--- src/rtl/hdlc_chk_pkg.sv ---
// Shared types and constants for the HDLC protocol checker.
package hdlc_chk_pkg;

    localparam int NUM_RULES = 4;

    // Bit position of each rule inside a channel's error vector.
    typedef enum logic [1:0] {
        RULE_FLAG     = 2'd0,
        RULE_ABORT    = 2'd1,
        RULE_SPURIOUS = 2'd2,
        RULE_IDLE     = 2'd3
    } rule_e;

    // Per-channel frame tracking state.
    typedef enum logic [1:0] {
        ST_IDLE       = 2'd0,
        ST_FRAME      = 2'd1,
        ST_ABORT_WAIT = 2'd2
    } state_e;

    // HDLC flag 0,1,1,1,1,1,1,0 with the oldest bit in the MSB.
    localparam logic [7:0] FLAG_PATTERN = 8'b0111_1110;

endpackage

--- src/rtl/hdlc_chk_channel.sv ---
// One monitored HDLC channel: line history, frame FSM and the four rule checks.
// Errors are combinational for the current cycle; the top registers them.
module hdlc_chk_channel
    import hdlc_chk_pkg::*;
#(
    parameter int FLAG_LAT  = 2,
    parameter int ABORT_LAT = 2,
    parameter int IDLE_LEN  = 8
) (
    input  logic                 clk,
    input  logic                 rst,
    input  logic                 enable,
    input  logic                 idle_chk_en,
    input  logic                 line,
    input  logic                 valid_frame,
    input  logic                 flag_detect,
    input  logic                 abort_signal,
    output logic [NUM_RULES-1:0] err
);

    localparam int                IDLE_W     = $clog2(IDLE_LEN + 1);
    localparam logic [IDLE_W-1:0] IDLE_MAX   = IDLE_W'(IDLE_LEN);
    localparam logic [2:0]        ABORT_INIT = 3'(ABORT_LAT);

    logic [7:0]          hist;
    logic [2:0]          ones_run;
    logic [FLAG_LAT-1:0] flag_pipe;
    state_e              state;
    logic [2:0]          timer;
    logic [2:0]          abort_win;
    logic                abort_d;
    logic [IDLE_W-1:0]   idle_cnt;

    logic flag_hit;
    logic abort_seen;
    logic abort_rise;

    // Flag seen in the registered history; the 7th one arriving inside a frame is an abort.
    assign flag_hit   = (hist == FLAG_PATTERN);
    assign abort_seen = (state == ST_FRAME) && valid_frame && (ones_run == 3'd6) && line;
    assign abort_rise = abort_signal && !abort_d;

    // Evaluate the four rules for the current cycle.
    always_comb begin
        // NOTE: default every output first so no path through the block can infer a latch.
        err                = '0;
        err[RULE_FLAG]     = enable && flag_pipe[FLAG_LAT-1] && !flag_detect;
        err[RULE_ABORT]    = enable && (state == ST_ABORT_WAIT) && !abort_signal && (timer == 3'd1);
        err[RULE_SPURIOUS] = enable && abort_rise && (abort_win == 3'd0);
        err[RULE_IDLE]     = enable && idle_chk_en && !line && (idle_cnt == IDLE_MAX);
    end

    // History, run counters, flag pipeline, abort window, idle counter and frame FSM.
    always_ff @(posedge clk) begin
        if (rst) begin
            // NOTE: all state uses non-blocking assignment so every register sees pre-edge values.
            hist      <= '0;
            ones_run  <= '0;
            flag_pipe <= '0;
            state     <= ST_IDLE;
            timer     <= '0;
            abort_win <= '0;
            abort_d   <= 1'b0;
            idle_cnt  <= '0;
        end else begin
            abort_d <= abort_signal;
            if (!enable) begin
                hist      <= '0;
                ones_run  <= '0;
                flag_pipe <= '0;
                state     <= ST_IDLE;
                timer     <= '0;
                abort_win <= '0;
                idle_cnt  <= '0;
            end else begin
                hist     <= {hist[6:0], line};
                ones_run <= line ? ((ones_run == 3'd7) ? 3'd7 : ones_run + 3'd1) : 3'd0;

                flag_pipe[0] <= flag_hit;
                for (int i = 1; i < FLAG_LAT; i++) begin
                    flag_pipe[i] <= flag_pipe[i-1];
                end

                // Window in which a rising AbortSignal is justified by a recent abort.
                if (abort_seen)
                    abort_win <= ABORT_INIT;
                else if (abort_win != 3'd0)
                    abort_win <= abort_win - 3'd1;

                if (valid_frame)
                    idle_cnt <= '0;
                else if (idle_cnt != IDLE_MAX)
                    idle_cnt <= idle_cnt + 1'b1;

                case (state)
                    ST_IDLE: begin
                        if (valid_frame)
                            state <= ST_FRAME;
                    end
                    ST_FRAME: begin
                        if (!valid_frame) begin
                            state <= ST_IDLE;
                        end else if (abort_seen) begin
                            state <= ST_ABORT_WAIT;
                            timer <= ABORT_INIT;
                        end
                    end
                    ST_ABORT_WAIT: begin
                        // Either the abort was reported or the last allowed cycle just expired.
                        if (abort_signal || timer <= 3'd1) begin
                            state <= ST_IDLE;
                            timer <= '0;
                        end else begin
                            timer <= timer - 3'd1;
                        end
                    end
                    default: state <= ST_IDLE;
                endcase
            end
        end
    end

endmodule

--- config.mk ---
export PLATFORM = ihp-sg13g2
export DESIGN_NAME = hdlc_chk_channel
export DESIGN_NICKNAME = d
export VERILOG_FILES = /design/src/rtl/hdlc_chk_pkg.sv /design/src/rtl/hdlc_chk_channel.sv
export SDC_FILE = /design/constraint.sdc
export NUM_CORES = 1
export LEC_CHECK = 0
export BUFFER_PORTS_ARGS = -buffer_cell sg13g2_buf_2
export CORE_MARGIN = 20
export CORE_UTILIZATION = 40
export CTS_CLUSTER_DIAMETER = 30
export DETAILED_ROUTE_END_ITERATION = 16
export SETUP_SLACK_MARGIN = 0.2
export SLEW_MARGIN = 30
export SYNTH_ARGS = -nofsm -noshare
export SYNTH_HDL_FRONTEND = slang
export SYNTH_SLANG_ARGS = --single-unit
--- constraint.sdc ---
create_clock -name clk -period 0.9 [get_ports clk]
set_input_delay 0.09 -clock clk [delete_from_list [all_inputs] [get_ports clk]]
set_output_delay 0.09 -clock clk [all_outputs]
set_load 0.05 [all_outputs]
==> results of run 1 <==
## layout make-up
type / instances / area [sq um]
Tie cell: 26 / 188.7
Timing Repair Buffer: 38 / 373.8
Clock buffer: 6 / 79.83
Inverter: 7 / 39.92
Sequential cell: 26 / 1286
Clock inverter: 2 / 10.89
Multi-Input combinational cell: 70 / 769.3
Fill cell: 235 / 1755
## critical path: stages, from the launching register on
cell and delay (ns):
dfrbpq_1 0.18, nand2b_1 0.11, nor2_2 0.07, and4_2 0.19, buf_8 0.09
## per-stage QoR
stage          cell area [sq um]  setup TNS, ns  hold slack, ns
6_report                    2749       -0.04294         0.04891
4_1_cts                     2602       -0.08599         0.03898
2_1_floorplan               2197              0          0.1428
3_5_place_dp                2333              0          0.2345
5_1_grt                     2749        -0.1940         0.03761
3_3_place_gp                2333              0          0.2309
## layer usage
metal / track usage (%) / vias to the layer above / routed length [um]
Metal1: - / 490 / -
Metal4: 0 / 0 / 55
Metal3: 6.090 / 8 / 1240
Metal2: 9.937 / 359 / 1938
Metal5: 0 / - / 0
## Yosys cell counts
library cell / n / area share (%)
dfrbpq_1: 26 / 64
nor3_1: 11 / 5.0
nor2_1: 10 / 3.7
and2_1: 9 / 4.1
a21oi_1: 7 / 3.2
inv_1: 7 / 1.9
nand2_1: 7 / 2.6
nand2b_1: 4 / 1.8
o21ai_1: 4 / 1.8
nand3_1: 3 / 1.4
nand3b_1: 3 / 1.9
and4_1: 2 / 1.5
nor2b_1: 2 / 0.92
nor4_1: 2 / 1.1
xnor2_1: 2 / 1.5
buf_1: 1 / 0.37
nand4_1: 1 / 0.55
nor2b_2: 1 / 0.64
or3_1: 1 / 0.64
tiehi: 1 / 0.37
xor2_1: 1 / 0.73
## logic make-up after synthesis
logic type,after synthesis
and+or+nand+nor,56
xor gates and xnor gates,3
AOI/OAI and AO/OA,11
other,1
buffers and inverters,8
DFF,26
## what timing repair did
item / CTS / global route
hold endpoints to repair: 0 / 0
endpoints found under the setup margin: 11 / 14
hold buffers: 0 / 0
resized for setup: 19 / 14
pin swaps: 9 / 10
setup buffers: 12 / 9
## where the power goes
part           total [W]  switching, W  internal, W
Combinational  0.0000843     0.0000516    0.0000326
Clock           0.000466      0.000242     0.000224
Sequential       0.00157    0.00000321      0.00157
Total            0.00213      0.000297      0.00183
## final timing paths
check,end,depth (start not counted),slack [ns],from
hold / removal,abort_d,2,0.05,rst
hold reg to reg,flag_pipe[0],1,0.25,hist[7]
setup / recovery,err[1],4,-0.02,state[0]
setup reg to reg,timer[1],5,0.02,state[0]
## sequential cells by signal, summed over array words and instances (netlist names)
register and count:
state 2, flag_pipe 2, idle_cnt 4, abort_win 3, ones_run 3, hist 8
timer 3, abort_d 1
==> results.yml, run 1 <==
run_status:
  status: "complete, but fails checks"
  violations: "negative setup slack"
floorplan:
  io_pins: 12
  die_h_um: 110.4
  placementRows: 17
  die_x_um: 110.4
  design.core.area_sq_um: 4503
  taps: 0
  die-area_sq_um: 12180
  initial_core_util_pct: 44.00
pwr:
  p_total_w: 0.002126
  leakage_nw: 124.4
  ir_drop_mv: 4.045
  p_per_area_nw_per_um2: 773.3
final_layout:
  drive_gt1_share_pct: 28.57
  layout_commonest_cell: "tiehi"
  post-route-util_pct: 61.04
  mostFrequentLayoutCells: "26 x tiehi, 25 x buf_1, 19 x dfrbpq_1"
  fin_nets: 182
  syn2layout_area_growth_pct: 38.74
  antenna_cells: 0
  finalNonFillerCells: 175
placed_design:
  dp_slack_ns: 0.09799
  placedCellCount: 146
  gp_congestion: 0.4630
  dp_hpwl_um: 2234
  port_buffers: 11
yosys:
  ys.warnings.count: 1
  synth-xor-area-share_pct: 2.198
  yosys.cell_types.count: 21
  synth_area_per_cell_sq_um: 18.87
  synth_seq_area_share_pct: 64.29
  synthSimpleGateAreaFrac_pct: 25.82
  synth.area.mux_share_pct: 0
  syn_area_sq_um: 1981
  synth_comb_area_leader: "simple AND/OR/NAND/NOR gates"
  synth_compound_area_share_pct: 5.037
  syn_inst: 105
  synth_seq_cells: 26
global_route:
  grt_antenna_before_repair: 0
  grt_overflow: 0
  grt_usage_pct: 3.884
  grt_pass1_vias: 914
  grt_max_degree: 9
  grt_pass1_wl_um: 5205
clocking:
  numCtsBuffers: 5
  cts_max_level: 2
  tritoncts: "built"
  cts-root-buf: "buf_4"
  cts.reportedPaths.clkPinSlew_ns: 0.05
  clk_latency_ns: 0.19
  cts_sinks: 26
  clk_path_buf_depth: 2
timing:
  drv_slew: 0
  setup_viol: 2
  hold_viol: 0
  setup_slack_ns: -0.02462
  max_freq_mhz: 1082
  drv_fanout: 0
  rsz0062_at_grt: "true"
  period_needed_ns: 0.9246
  fin_skew_ns: 0.001907
  worst_pin_slew_ns: 0.1524
  finalCritPeriodShare_pct: 102.7
  maxSlewHeadroom_pct: 93.92
drt:
  ant_nets: 0
  drt-pass1-iter-count: 4
  drt-wirelength-per-cell_um: 18.48
  drt_iter0_markers: 18
  vias_per_cell: 4.897
  drt_wl_total_um: 3234
  route.vias.total: 857
  drcViolationCount: 0
critical_path:
  required_ns: 0.81
  critPathKind: "reg2out"
  critPathCaptureType: "primary output"
  critPathLaunchType: "flop"
  crit_fanout: 2
  crit_arrival_ns: 0.83
flow_run:
  drv_cap: 0
worst_hold_path:
  hp-class: "in2reg"
No activity file was read; power rests on OpenSTA's default activity.
==> inputs of run 2 (changes only) <==
- ABC_AREA: default -> 1
- CTS_CLUSTER_SIZE: default -> 6
==> run 2 against run 1 <==
  * The flow still finishes with violations (negative setup slack)
  * Critical path depth up 1
  * Sequential share of layout area down 1.2 points
  * Via count up 9.0%
  * Hold slack worse by 0.027 ns
  * Core utilization down 3.9 points
  * Register-to-register slack worse by 0.04 ns
  * Design area up 2.6%
  * First-iteration DRC count up 67%
  * Total power down 0.76%
  * Routed wire length up 3.9%
  * Cell count up 9.7%
==> results.yml, run 2 <==
final_layout:
  top_register: "hist"
  regArea_sq_um: 1285
  largest_reg_flops: 8
  mostFrequentLayoutCells: "26 x tiehi, 20 x inv_1, 20 x dfrbpq_1"
  finish.instance_area_sq_um: 2820
  top_regs: "hist: 8 flops, idle_cnt: 4 flops"
  layout_commonest_cell: "tiehi"
  fin_nets: 200
  fillers: 283
  multi_input_area_sq_um: 785.6
  drive_gt1_share_pct: 30.73
  syn2layout_area_growth_pct: 33.16
  antenna_cells: 0
  finalNonFillerCells: 192
placed_design:
  port_buffers: 11
  dp_hpwl_um: 2239
  gp_congestion: 0.4941
  placed_area_sq_um: 2426
  placedCellCount: 167
  dp_slack_ns: 0.05534
yosys:
  synth_seq_area_share_pct: 60.15
  yosysMostFrequentCell: "dfrbpq_1"
  ys.flop_type: "dfrbpq_1"
  ys.warnings.count: 1
  synth_top_area_share_pct: 60.15
  syn_inst: 130
  synth_seq_cells: 26
  ys_top_cells_by_area: "dfrbpq_1 60%, nor2_1 6.9%, nand2_1 5.8%, inv_1 5.7%, nor3_1 4.3%"
  yosys.cell_types.count: 21
  synth_area_leader_cell: "dfrbpq_1"
  yosys-top-cells-count: "26 x dfrbpq_1, 22 x inv_1, 20 x nor2_1, 17 x nand2_1, 10 x nor3_1"
  syn_area_sq_um: 2117
  synth_area_per_cell_sq_um: 16.29
drt:
  vias_per_cell: 4.865
  wl_metal4_um: 125
  ant_nets: 0
  metal2Wirelength_um: 1869
  drt-wirelength-per-cell_um: 17.51
  wl_metal3_um: 1366
  drt_iter0_markers: 30
  drcViolationCount: 0
  drt-pass1-iter-count: 4
  route.vias.total: 934
  drt_wl_total_um: 3361
global_route:
  grt_overflow: 0
  grt_antenna_before_repair: 0
  grt_max_degree: 8
  grt_usage_pct: 3.860
  grt_pass1_vias: 895
  grt_pass1_wl_um: 5248
timing:
  period_needed_ns: 1.013
  worst_pin_slew_ns: 0.2130
  fin_skew_ns: 0.006346
  drv_slew: 0
  setup_slack_ns: -0.1129
  drv_fanout: 0
  maxSlewHeadroom_pct: 91.50
  setup_viol: 4
  hold_viol: 0
  max_freq_mhz: 987.3
  rsz0062_at_grt: "true"
  hold_slack_ns: 0.02219
  finalCritPeriodShare_pct: 112.5
run_status:
  violations: "negative setup slack"
  status: "complete, but fails checks"
clocking:
  clk_latency_ns: 0.20
  clk_path_buf_depth: 2
  hold_buffers: 0
  cts_sinks: 26
  cts_max_level: 2
  tritoncts: "built"
  numCtsBuffers: 5
  cts-root-buf: "buf_4"
  cts.reportedPaths.clkPinSlew_ns: 0.05
pwr:
  leakage_nw: 144.7
  p_per_area_nw_per_um2: 748.1
  ir_drop_mv: 7.391
critical_path:
  required_ns: 0.81
  critPathKind: "reg2out"
  critPathCaptureType: "primary output"
  crit_fanout: 2
  crit_arrival_ns: 0.92
  critPathLaunchType: "flop"
floorplan:
  design.core.area_sq_um: 4932
  io_pins: 12
  die-area_sq_um: 12710
  taps: 0
  placementRows: 18
  die_x_um: 112.8
  initial_core_util_pct: 42.94
  die_h_um: 112.8
flow_run:
  drv_cap: 0
worst_hold_path:
  hp-class: "in2reg"
-- run 2: changes by cell type in the layout (fill, tap and decap cells not counted), sizes merged, moves of 2 or more --
cell,previous run,this run
nor2,10,22
nand3b,3,0
and2,9,1
o21ai,4,2
inv,9,26
nor2b,3,5
nand3,3,7
and4,2,0
nand2,7,18
nand2b,4,1
buf,44,36
-- run 2: what timing repair did --
item,4_1_cts,5_1_grt
setup buffers,13,5
gates cloned,0,0
gates resized for setup,29,12
pin swaps,7,8
endpoints found under the setup margin,12,15
-- run 2: logic make-up after synthesis --
family,after synthesis,share of synthesized area (%)
flops,26,60.15
buf+inv,25,7.798
xor+xnor,1,0.6855
other cells,1,0.3428
simple gates,69,27.59
compound gates,8,3.428
-- run 2: layout make-up --
cell class | instances | area share, %
Sequential cell | 26 | 45.56
Multi-Input combinational cell | 78 | 27.86
Timing Repair Buffer | 31 | 11.52
Tie cell | 26 | 6.692
Inverter | 24 | 5.405
Clock buffer | 5 | 2.574
Clock inverter | 2 | 0.3861
-- run 2: metrics by stage --
step	util [%]	power [W]	TNS (ns)
after floorplan	-	0.001640	0
after global placement	49.19	0.001658	0
after detailed placement	49.19	0.001659	0
after CTS	55.26	0.002118	-0.1106
after global routing	57.17	0.002174	-0.4516
final	57.17	0.002109	-0.1552
-- run 2: critical path: stages (launching register included) --
cell and delay, ns:
dfrbpq_2 0.21, inv_4 0.03, nor3_2 0.09, inv_1 0.06, nor4_2 0.20, buf_8 0.14
-- run 2: worst paths after layout --
kind | startpoint | endpoint | slack (ns) | cells past startpoint
max | state[1] | err[1] | -0.11 | 5
min | rst | abort_d | 0.02 | 2
max reg2reg | state[1] | state[0] | -0.02 | 9
min reg2reg | flag_pipe[0] | flag_pipe[1] | 0.27 | 1
-- run 2: report_power, final --
part	switching, W	internal, W	total, W
Combinational	0.0000502	0.0000265	0.0000767
Sequential	0.00000478	0.00157	0.00158
Clock	0.000243	0.000212	0.000456
Total	0.000298	0.00181	0.00211
-- run 2: metal layers --
| metal | GRT usage [%] | part of all wire, % | vias up |
|---|---|---|---|
| Metal3 | 5.833 | 41 | 34 |
| Metal1 | - | - | 523 |
| Metal5 | 0 | 0 | - |
| Metal2 | 10.18 | 56 | 377 |
| Metal4 | 0 | 3.7 | 0 |
==> inputs of run 3 (changes only) <==
- BUFFER_PORTS_ARGS: -buffer_cell sg13g2_buf_2 -> -buffer_cell sg13g2_buf_4
- CORE_MARGIN: 20 -> default
==> run 3 against run 2 <==
  * The run still ends with negative setup slack unresolved
  * Setup slack gained 0.033 ns
  * Global-route usage grew 0.32 points
  * Design area grew 1.3%
  * Non-clock buffer count is the same
  * Clock power shrank 0.9%
  * Sequential cell count is the same
  * Clock-buffer cell count is the same
  * Routed wire length shrank 0.42%
  * Largest cell class unchanged
  * Largest power group unchanged
==> results.yml, run 3 (synthesized netlist as in run 2, its figures left out) <==
timing:
  max_freq_mhz: 1021
  finalCritPeriodShare_pct: 108.8
  rsz0062_at_grt: "true"
  worst_pin_slew_ns: 0.1883
  fin_skew_ns: 0.006756
  setup_viol: 4
  drv_slew: 0
  maxSlewHeadroom_pct: 92.49
  period_needed_ns: 0.9795
  hold_viol: 0
  fin_tns_setup_ns: -0.1247
  drv_fanout: 0
  setup_slack_ns: -0.07952
global_route:
  grt_usage_pct: 4.185
  grt_max_degree: 8
  grt_use_metal4_pct: 0
  grt_overflow: 0
  grt_use_metal3_pct: 6.268
  grt_pass1_wl_um: 5112
  grt_use_metal2_pct: 11.05
  top_usage_layer: "Metal2"
  grt_pass1_vias: 900
  grt_antenna_before_repair: 0
final_layout:
  antenna_cells: 0
  mostFrequentLayoutCells: "26 x tiehi, 22 x inv_1, 21 x dfrbpq_1"
  layout_commonest_cell: "tiehi"
  drive_gt1_share_pct: 27.60
  top_regs: "hist: 8 flops, idle_cnt: 4 flops"
  largest_reg_flops: 8
  fillers: 276
  syn2layout_area_growth_pct: 34.88
  fin_nets: 200
  top_register: "hist"
  post-route-util_pct: 57.91
floorplan:
  placementRows: 18
  io_pins: 12
  design.core.area_sq_um: 4932
  die_x_um: 107.8
  taps: 0
  initial_core_util_pct: 42.94
  die_h_um: 107.8
  die-area_sq_um: 11610
pwr:
  leakage_nw: 144.0
  ir_drop_mv: 4.968
  p_total_w: 0.002114
  p_per_area_nw_per_um2: 740.3
placed_design:
  port_buffers: 11
  dp_hpwl_um: 2222
  gp_congestion: 0.4705
  dp_slack_ns: 0.07295
clocking:
  cts.reportedPaths.clkPinSlew_ns: 0.05
  cts_sinks: 26
  cts_max_level: 2
  hold_buffers: 0
  cts-root-buf: "buf_4"
  clk_path_buf_depth: 2
  numCtsBuffers: 5
  tritoncts: "built"
  clk_latency_ns: 0.19
critical_path:
  crit_arrival_ns: 0.89
  critPathKind: "reg2out"
  required_ns: 0.81
  critPathCaptureType: "primary output"
  critPathLaunchType: "flop"
  crit_fanout: 2
drt:
  wl_metal4_um: 65
  drt-wirelength-per-cell_um: 17.43
  drt-pass1-iter-count: 4
  drt_iter0_markers: 62
  vias_per_cell: 4.635
  route.vias.total: 890
  drcViolationCount: 0
  metal2Wirelength_um: 1914
  ant_nets: 0
  drt_wl_total_um: 3347
  wl_metal3_um: 1368
flow_run:
  drv_cap: 0
run_status:
  violations: "negative setup slack"
  status: "complete, but fails checks"
worst_hold_path:
  hp-class: "in2reg"
[run 3: timing repair]
| action | CTS | global route |
|---|---|---|
| pin swaps | 6 | 10 |
| setup buffers | 12 | 6 |
| endpoints found under the hold margin | 0 | 0 |
| gates resized for setup | 20 | 11 |
| setup endpoints to repair | 12 | 14 |
[run 3: worst paths after layout]
kind | start | end | slack, ns | depth (start not counted)
min | rst | abort_d | 0.02 | 2
max reg2reg | state[1] | timer[1] | -0.03 | 9
max | state[1] | err[1] | -0.08 | 5
min reg2reg | flag_pipe[0] | flag_pipe[1] | 0.27 | 1
[run 3: cell type report]
cell class                 count  area [sq um]  area share (%)
sequential                    26          1283           44.92
clock buffer                   5         72.58           2.541
multi-input combinational     78         762.0           26.68
clock inverter                 2         10.89          0.3812
timing repair buffer          31         393.7           13.79
tie                           26         188.7           6.607
inverter                      24         145.2           5.083
[run 3: power by group]
part,switching [W],internal (W)
Clock,0.000240,0.000212
Combinational,0.0000496,0.0000357
Sequential,0.00000472,0.00157
Total,0.000294,0.00182
[run 3: layer usage]
| metal | vias to the layer above | share of wire, % |
|---|---|---|
| Metal3 | 12 | 41 |
| Metal4 | 0 | 1.9 |
| Metal2 | 353 | 57 |
| Metal1 | 525 | - |
| Metal5 | - | 0 |
[run 3: critical path, stage by stage, from the launching register on]
cell	delay (ns)
dfrbpq_2	0.19
inv_2	0.03
nor3_2	0.08
inv_1	0.07
nor4_2	0.19
buf_8	0.14
[run 3: per-stage QoR]
step	cell area, sq um	hold slack, ns	cells
final	2856	0.02483	192
after global routing	2856	0.01357	192
after CTS	2747	0.02254	186
after detailed placement	2486	0.2310	167
after global placement	2486	0.2311	167
after floorplan	2335	0.1459	155
